===== src/rtl/mem_arbiter_rr.sv =====
// mem_arbiter_rr: arbitrates N line-cache ports onto one cacheline adapter, one transaction at a time.
// Build option MEM_ARBITER_RR_EN selects round-robin grants; without it the lowest-index requester wins.
module mem_arbiter_rr #(
  parameter int N_PORTS = 2,
  parameter int LINE_W  = 256,
  parameter int ADDR_W  = 32
) (
  input  logic                      clk,
  input  logic                      rst,
  input  logic [N_PORTS-1:0]        req_read_i,
  input  logic [N_PORTS-1:0]        req_write_i,
  input  logic [N_PORTS*ADDR_W-1:0] req_addr_i,
  input  logic [N_PORTS*LINE_W-1:0] req_wdata_i,
  output logic [LINE_W-1:0]         req_rdata_o,
  output logic [N_PORTS-1:0]        req_resp_o,
  output logic                      mem_read_o,
  output logic                      mem_write_o,
  output logic [ADDR_W-1:0]         mem_addr_o,
  output logic [LINE_W-1:0]         mem_wdata_o,
  input  logic [LINE_W-1:0]         mem_rdata_i,
  input  logic                      mem_resp_i
);
  localparam int PTR_W = (N_PORTS > 1) ? $clog2(N_PORTS) : 1;

  typedef enum logic [1:0] {IDLE = 2'd0, BUSY = 2'd1, ACK = 2'd2} state_t;

  state_t             state_r, state_nxt_s;
  logic [PTR_W-1:0]   grant_r, grant_nxt_s;
  logic               mem_read_r, mem_read_nxt_s;
  logic               mem_write_r, mem_write_nxt_s;
  logic [ADDR_W-1:0]  addr_r, addr_nxt_s;
  logic [LINE_W-1:0]  wdata_r, wdata_nxt_s;
  logic [LINE_W-1:0]  rdata_r, rdata_nxt_s;
  logic [N_PORTS-1:0] resp_r, resp_nxt_s;
`ifdef MEM_ARBITER_RR_EN
  logic [PTR_W-1:0]   ptr_r, ptr_nxt_s;
`endif

  logic [N_PORTS-1:0] req_any_s;
  logic               any_req_s;
  int                 cand_s;
  logic [PTR_W-1:0]   sel_s;
  logic               sel_write_s;
  logic [ADDR_W-1:0]  sel_addr_s;
  logic [LINE_W-1:0]  sel_wdata_s;
  logic [N_PORTS-1:0] grant_onehot_s;

  // Grant selection: scanning from the far end leaves the first requester in search order as winner.
  always_comb begin
    req_any_s = req_read_i | req_write_i;
    any_req_s = |req_any_s;
    sel_s     = '0;
    cand_s    = 0;
    for (int k = N_PORTS - 1; k >= 0; k--) begin
`ifdef MEM_ARBITER_RR_EN
      cand_s = (int'(ptr_r) + k >= N_PORTS) ? int'(ptr_r) + k - N_PORTS : int'(ptr_r) + k;
`else
      cand_s = k;
`endif
      sel_s = req_any_s[cand_s] ? PTR_W'(cand_s) : sel_s;
    end
    sel_write_s    = 1'b0;
    sel_addr_s     = '0;
    sel_wdata_s    = '0;
    grant_onehot_s = '0;
    for (int i = 0; i < N_PORTS; i++) begin
      sel_write_s       = (sel_s == PTR_W'(i)) ? req_write_i[i] : sel_write_s;
      sel_addr_s        = (sel_s == PTR_W'(i)) ? req_addr_i[i*ADDR_W +: ADDR_W] : sel_addr_s;
      sel_wdata_s       = (sel_s == PTR_W'(i)) ? req_wdata_i[i*LINE_W +: LINE_W] : sel_wdata_s;
      grant_onehot_s[i] = (grant_r == PTR_W'(i));
    end
  end

  // Next-state and next-output logic; a write request overrides a simultaneous read.
  always_comb begin
    state_nxt_s     = state_r;
    grant_nxt_s     = grant_r;
    mem_read_nxt_s  = mem_read_r;
    mem_write_nxt_s = mem_write_r;
    addr_nxt_s      = addr_r;
    wdata_nxt_s     = wdata_r;
    rdata_nxt_s     = rdata_r;
    resp_nxt_s      = '0;
`ifdef MEM_ARBITER_RR_EN
    ptr_nxt_s       = ptr_r;
`endif
    case (state_r)
      IDLE: begin
        if (any_req_s) begin
          grant_nxt_s     = sel_s;
          mem_write_nxt_s = sel_write_s;
          mem_read_nxt_s  = ~sel_write_s;
          addr_nxt_s      = sel_addr_s;
          wdata_nxt_s     = sel_wdata_s;
`ifdef MEM_ARBITER_RR_EN
          ptr_nxt_s       = (int'(sel_s) + 1 >= N_PORTS) ? '0 : sel_s + PTR_W'(1);
`endif
          state_nxt_s     = BUSY;
        end else begin
          state_nxt_s = IDLE;
        end
      end
      BUSY: begin
        if (mem_resp_i) begin
          mem_read_nxt_s  = 1'b0;
          mem_write_nxt_s = 1'b0;
          rdata_nxt_s     = mem_read_r ? mem_rdata_i : rdata_r;
          resp_nxt_s      = grant_onehot_s;
          state_nxt_s     = ACK;
        end else begin
          state_nxt_s = BUSY;
        end
      end
      ACK: begin
        state_nxt_s = IDLE;
      end
      default: begin
        mem_read_nxt_s  = 1'b0;
        mem_write_nxt_s = 1'b0;
        state_nxt_s     = IDLE;
      end
    endcase
  end

  // State and output registers; reset abandons any in-flight transaction without a response.
  always_ff @(posedge clk or posedge rst) begin
    if (rst) begin
      state_r     <= IDLE;
      grant_r     <= '0;
      mem_read_r  <= 1'b0;
      mem_write_r <= 1'b0;
      addr_r      <= '0;
      wdata_r     <= '0;
      rdata_r     <= '0;
      resp_r      <= '0;
`ifdef MEM_ARBITER_RR_EN
      ptr_r       <= '0;
`endif
    end else begin
      state_r     <= state_nxt_s;
      grant_r     <= grant_nxt_s;
      mem_read_r  <= mem_read_nxt_s;
      mem_write_r <= mem_write_nxt_s;
      addr_r      <= addr_nxt_s;
      wdata_r     <= wdata_nxt_s;
      rdata_r     <= rdata_nxt_s;
      resp_r      <= resp_nxt_s;
`ifdef MEM_ARBITER_RR_EN
      ptr_r       <= ptr_nxt_s;
`endif
    end
  end

  assign req_rdata_o = rdata_r;
  assign req_resp_o  = resp_r;
  assign mem_read_o  = mem_read_r;
  assign mem_write_o = mem_write_r;
  assign mem_addr_o  = addr_r;
  assign mem_wdata_o = wdata_r;

endmodule


===== config.mk =====
export PLATFORM = ihp-sg13g2
export DESIGN_NAME = mem_arbiter_rr
export DESIGN_NICKNAME = d
export VERILOG_FILES = /design/src/rtl/mem_arbiter_rr.sv
export SDC_FILE = /design/constraint.sdc
export NUM_CORES = 1
export LEC_CHECK = 0
export BUFFER_PORTS_ARGS = -buffer_cell sg13g2_buf_2
export CAP_MARGIN = 20
export CORE_AREA = 18 18 454 457
export DETAILED_ROUTE_END_ITERATION = 10
export DIE_AREA = 0 0 472 475
export GPL_TIMING_DRIVEN = 0
export PLACE_DENSITY = 0.58
export SLEW_MARGIN = 20
export SYNTH_ARGS = -nofsm -noshare
export SYNTH_HDL_FRONTEND = slang
export SYNTH_SLANG_ARGS = --single-unit

===== constraint.sdc =====
create_clock -name clk -period 23.3 [get_ports clk]
set_input_delay 4.66 -clock clk [delete_from_list [all_inputs] [get_ports clk]]
set_output_delay 4.66 -clock clk [all_outputs]
set_load 0.005 [all_outputs]

==> out/metrics.csv, run 1 <==
metric,value,unit
Synth Register Bits,551,
total gr overflow,0,
initial core utilization,24.53,%
CTS Root Cell,buf_16,
CTS Hold Bufs,0,
initial antenna violation count,20,
TritonCTS clock tree,built,
clock slew at reported path FFs,0.02,ns
Worst Path Required,23.46,ns
post-synth net total,2349,
Reg-to-Reg Start,state_r[1],
share of layout cells above drive strength 1,50.00,%
Worst path slowest cell,buf_1,
Worst R2R Setup Slack,21.44,ns
GP Congestion,0.6536,
Post-synth top cells,"mux2_1 (832), dfrbpq_1 (551), buf_16 (82), buf_8 (13), a21oi_1 (4)",
CP bufs+invs,9,
DRC errors left,0,
violated checks,fanout limit,
worst-path fanout max,8,
hold endpoint,req_resp_o[0],
most frequent cell after synthesis,mux2_1,
hold path cells,1,
CORE AREA,189300,sq um
Max IR drop VDD,0.9039,mV
Area Overhead vs Synth,39.40,%
Detailed Place HPWL,162.2,mm
Min-Delay Startpoint,grant_r,
number of detailed-route iterations in the first pass,4,
Hold Path Class,flop to flop,
post-route ant nets,0,
Wirelength per Cell,58.25,microns
worst-skew pair later-pin latency,0.35,ns
post-synth top area share,58.14,%
clk_skew,0.008332,ns
CP Class,input port to asynchronous set/reset pin,
max-fanout violation count,1,
worst path cell trace,buf_2 -> inv_1 -> buf_1 -> buf_1 -> buf_1 -> buf_1 -> buf_1 -> buf_1 -> buf_1,
"Avg Cell Area, Syn",30.75,sq um
most used flip-flop cell after synthesis,dfrbpq_1,
RSZ-0062 raised after global routing,false,
post_cts resized,0,
Ys Warns,1,
first-pass GRT wire length,233.3,mm
Yosys top cell by area,dfrbpq_1,
Die Wd,472,microns
Metal3 routed WL,92.79,mm
status,"complete, but fails checks",
arrival time of the worst setup path,6.71,ns
Detailed Route Iter0 Violations,901,
"most used cell, CP",buf_1,
DIE HEIGHT,475,microns
worst-case clock buffer depth,3,
PD cells,65.08,nW/um^2
vias in the first global route,21308,
Core Rows,115,
"Setup violations, final",0,
Tapcells,0,
port buffer count,1386,
ranking of synthesized cells by area,"dfrbpq_1 (58%), mux2_1 (33%), buf_16 (8.0%)",
Crit Reg-Reg Endpoint,req_rdata_o[15],
max incr delay on CP,0.35,ns
total routing usage reported by global routing,10.20,%
Hold Fails Final Rpt,0,
Worst Setup End Kind,asynchronous set/reset pin,
fin. max-slew vios,0,
Static Leak,8.381,uW
crit start category,input port,
Tcrit/Tclk final,28.12,%
Synth Instances,1510,
Period minus WS final,6.552,ns
unique cell type count in the Yosys netlist,23,
DRT Metal2 WL,89.00,mm
die area,224200,sq um
worst slew pin tran,0.4674,ns
Syn Std Cell Area,46430,sq um
DR vias,19196,
Max Freq,152.6,MHz
Reg2Reg Depth,9,
io pins,1387,
CTS Sinks,551,
largest net degree at the start of global routing,17,
Final nets,4003,
Metal4 WL post-DR,2.662,mm
fin util,34.20,%
H-tree Lvls,4,
normalized max-slew margin,81.36,%
Post-CTS Setup Inserts,0,
max_cap viols,0,
register area share after synthesis,58.14,%
DRT Wirelength,184.9,mm
mean number of vias per cell,6.046,
CTS Buf Count,86,
Worst path top cell family by delay,buffers and inverters,
Fin Setup TNS,0,ns
routing by layer:
layer | vias up | global-route usage, % | part of all wire (%)
Metal5 | - | 0.04673 | 0.26
Metal4 | 36 | 0.1063 | 1.4
Metal2 | 9599 | 22.02 | 48
Metal1 | 9238 | - | -
Metal3 | 323 | 18.85 | 50
state kept, by name, indices dropped and copies added (netlist names):
signal       cells
state_r          2
req_rdata_o    256
mem_wdata_o    256
mem_addr_o      32
req_resp_o       2
grant_r          1
mem_read_o       1
mem_write_o      1
per-stage QoR:
step	power (uW)	setup slack (ns)	hold WS [ns]	std cells	area [sq um]
floorplan	2681	9.184	0.2453	1510	46430
global placement	3356	4.361	0.2842	2896	59000
detailed placement	3303	16.28	0.2869	3076	60310
CTS	4225	16.68	0.2946	3174	64710
global route	4360	16.61	0.3208	3174	64710
finish	4212	16.75	0.2895	3175	64720
logic make-up after synthesis:
logic type / after synthesis / synth area share, %
mux: 832 / 32.52
compound gates: 7 / 0.1368
flops: 551 / 58.14
simple gates: 18 / 0.4025
buf+inv: 102 / 8.805
placed cells by master (no fill, tap or decap):
cell,count
buf_2,1387
mux2_1,832
dfrbpq_1,551
buf_1,181
buf_16,179
buf_8,13
inv_1,4
a21oi_1,4
o21ai_1,3
nand3_1,3
nor2_2,2
or2_1,2
buf_4,2
nor2b_2,2
antennanp,1
nand2b_2,1
and2_2,1
nor4_1,1
nor3_1,1
and2_1,1
nand2b_1,1
nor2_1,1
nand4_1,1
nand3b_1,1
layout make-up:
type	count	area [sq um]
clock buffer	97	4400
clock inverter	1	5.443
fill	11826	124500
multi-input combinational	857	15350
timing repair buffer	1566	13880
sequential	551	26990
inverter	3	16.33
antenna	1	5.443
buffer	99	4072
worst max path at each step:
stage               startpoint                to  slack, ns  cells after the start
finish                     rst  mem_wdata_o[131]      16.75                      9
global route               rst  mem_wdata_o[131]      16.61                      9
CTS                        rst  mem_wdata_o[113]      16.68                      9
detailed placement         rst  mem_wdata_o[113]      16.28                      9
global placement           rst   mem_wdata_o[69]       4.36                      2
floorplan                  rst           grant_r       9.18                      1
where the power goes:
part | switching, uW | internal [uW]
clock network | 312 | 604
logic | 485 | 724
registers | 171 | 1910
Power figures use the tool's default switching activity.
==> run 2, diff against run 1 <==
==> constraint.sdc (replaced) <==
create_clock -name clk -period 6.35 [get_ports clk]
set_input_delay 1.27 -clock clk [delete_from_list [all_inputs] [get_ports clk]]
set_output_delay 1.27 -clock clk [all_outputs]
set_load 0.005 [all_outputs]
==> out/metrics.csv, run 2 (same netlist as run 1, synthesis figures left out) <==
metric,value,unit,change
CP Class,input port to asynchronous set/reset pin,,unchanged
Inst Count DP,3073,,was 3076
PD cells,238.5,nW/um^2,was 65.08 nW/um^2
share of layout cells above drive strength 1,50.06,%,was 50.00%
fin util,34.19,%,was 34.20%
"most used cell, CP",buf_1,,unchanged
Worst path slowest cell,buf_1,,unchanged
io pins,1387,,unchanged
violated checks,fanout limit,,unchanged
Non-Filler Instances,3172,,was 3175
DIE HEIGHT,475,microns,unchanged
fin area,64700,sq um,was 64720 sq um
highest-count cells in the layout ignoring fill and taps,"buf_2 (1387), mux2_1 (832), dfrbpq_1 (551), buf_16 (179), buf_1 (179)",,"was buf_2 (1387), mux2_1 (832), dfrbpq_1 (551), buf_1 (181), buf_16 (179)"
normalized max-slew margin,79.93,%,was 81.36%
# diodes,0,,was 1
Detailed Route Iter0 Violations,883,,was 901
clk_skew,0.01061,ns,was 0.008332 ns
post_cts resized,0,,unchanged
clock slew at reported path FFs,0.03,ns,was 0.02 ns
worst slew pin tran,0.5032,ns,was 0.4674 ns
Place WS,3.113,ns,was 16.28 ns
worst setup margin,3.586,ns,was 16.75 ns
"Setup violations, final",0,,unchanged
CTS Root Cell,buf_16,,unchanged
Worst Setup End Kind,asynchronous set/reset pin,,unchanged
initial core utilization,24.53,%,unchanged
Hold Fails Final Rpt,0,,unchanged
worst path cell trace,buf_2 -> inv_2 -> buf_1 -> buf_1 -> buf_1 -> buf_1 -> buf_1 -> buf_1,,was buf_2 -> inv_1 -> buf_1 -> buf_1 -> buf_1 -> buf_1 -> buf_1 -> buf_1 -> buf_1
CTS Sinks,551,,unchanged
total routing usage reported by global routing,9.756,%,was 10.20%
die area,224200,sq um,unchanged
max_cap viols,0,,unchanged
DRT Wirelength,177.5,mm,was 184.9 mm
TritonCTS clock tree,built,,unchanged
footprint of the multi-input gates,15350,sq um,unchanged
Final nets,4001,,was 4003
largest net degree at the start of global routing,17,,unchanged
worst-skew pair later-pin latency,0.35,ns,about the same
DRC errors left,0,,unchanged
Static Leak,8.388,uW,was 8.381 uW
CTS Buf Count,86,,unchanged
hold path cells,1,,unchanged
Hold Path Class,flop to flop,,unchanged
CTS Hold Bufs,0,,unchanged
Detailed Place HPWL,155.4,mm,was 162.2 mm
max-fanout violation count,1,,unchanged
"commonest non-fill, non-tap cell in the layout",buf_2,,unchanged
first-pass GRT wire length,226.2,mm,was 233.3 mm
Reg2Reg Depth,9,,unchanged
RSZ-0062 raised after global routing,false,,unchanged
Tcrit/Tclk final,43.52,%,
area taken by flip-flops and latches,26990,sq um,unchanged
Period minus WS final,2.764,ns,
arrival time of the worst setup path,2.91,ns,was 6.71 ns
Max IR drop VDD,2.973,mV,was 0.9039 mV
placed inst area,60290,sq um,was 60310 sq um
CORE AREA,189300,sq um,unchanged
vias in the first global route,21392,,was 21308
fillcell total,11791,,was 11826
max incr delay on CP,0.30,ns,was 0.35 ns
mean number of vias per cell,5.987,,was 6.046
DR vias,18991,,was 19196
fin. max-slew vios,0,,unchanged
Max Freq,361.9,MHz,
status,"complete, but fails checks",,unchanged
Core Rows,115,,unchanged
number of detailed-route iterations in the first pass,5,,was 4
Area Overhead vs Synth,39.36,%,was 39.40%
port buffer count,1386,,unchanged
H-tree Lvls,4,,unchanged
post-route ant nets,0,,unchanged
crit start category,input port,,unchanged
Die Wd,472,microns,unchanged
worst-case clock buffer depth,3,,unchanged
total gr overflow,0,,unchanged
Wirelength per Cell,55.95,microns,was 58.25 microns
worst-path fanout max,8,,unchanged
Tapcells,0,,unchanged
Post-CTS Setup Inserts,0,,unchanged
Worst Path Required,6.50,ns,was 23.46 ns
initial antenna violation count,0,,was 20
GP Congestion,0.6740,,was 0.6536
run 2: cell count changes in the layout (fill, tap and decap cells not counted):
cell	change
antennanp	-1
buf_1	-2
inv_2	+1
inv_1	-1
run 2: where the power goes:
part,switching [uW],internal (uW)
logic,1780,2660
clock network,1130,2220
registers,645,7000
total,3550,11900
run 2: path summary, 6_finish.rpt:
check,to,start,slack (ns)
max,mem_wdata_o[202],rst,3.59
max reg2reg,req_rdata_o[13],state_r[1],4.51
min in group asynchronous,mem_wdata_o[168],rst,1.63
min reg2reg,req_resp_o[0],grant_r,0.29
min,req_resp_o[0],grant_r,0.29
max in group clk,mem_wdata_o[14],req_write_i[1],3.65
run 2: layer usage:
metal   GRT usage, %  part of all wire, %  up-vias  wire length, microns
Metal1             -                    -     9232                     -
Metal2         21.31                   49     9488                 86570
Metal3         17.78                   50      269                 87940
Metal4        0.1659                  1.5        2                  2749
Metal5       0.04372                 0.12        -                   214
run 2: worst max-delay path: cells and delay by family:
kind     cells  cell delay [ns]
buf+inv      8             1.62
run 2: cell type report:
type	count	share of cell area, %
clock buffer	97	6.801
clock inverter	1	0.008413
multi-input combinational	857	23.72
sequential	551	41.72
inverter	3	0.02804
buffer	99	6.293
timing repair buffer	1564	21.43
run 2: metrics by stage:
step | hold slack, ns | setup TNS (ns) | power [uW]
floorplan | 0.2453 | 0 | 9729
CTS | 0.2581 | 0 | 15500
global placement | 0.2753 | -1140.27 | 12200
finish | 0.2925 | 0 | 15430
detailed placement | 0.2941 | 0 | 12140
global route | 0.2713 | 0 | 16000
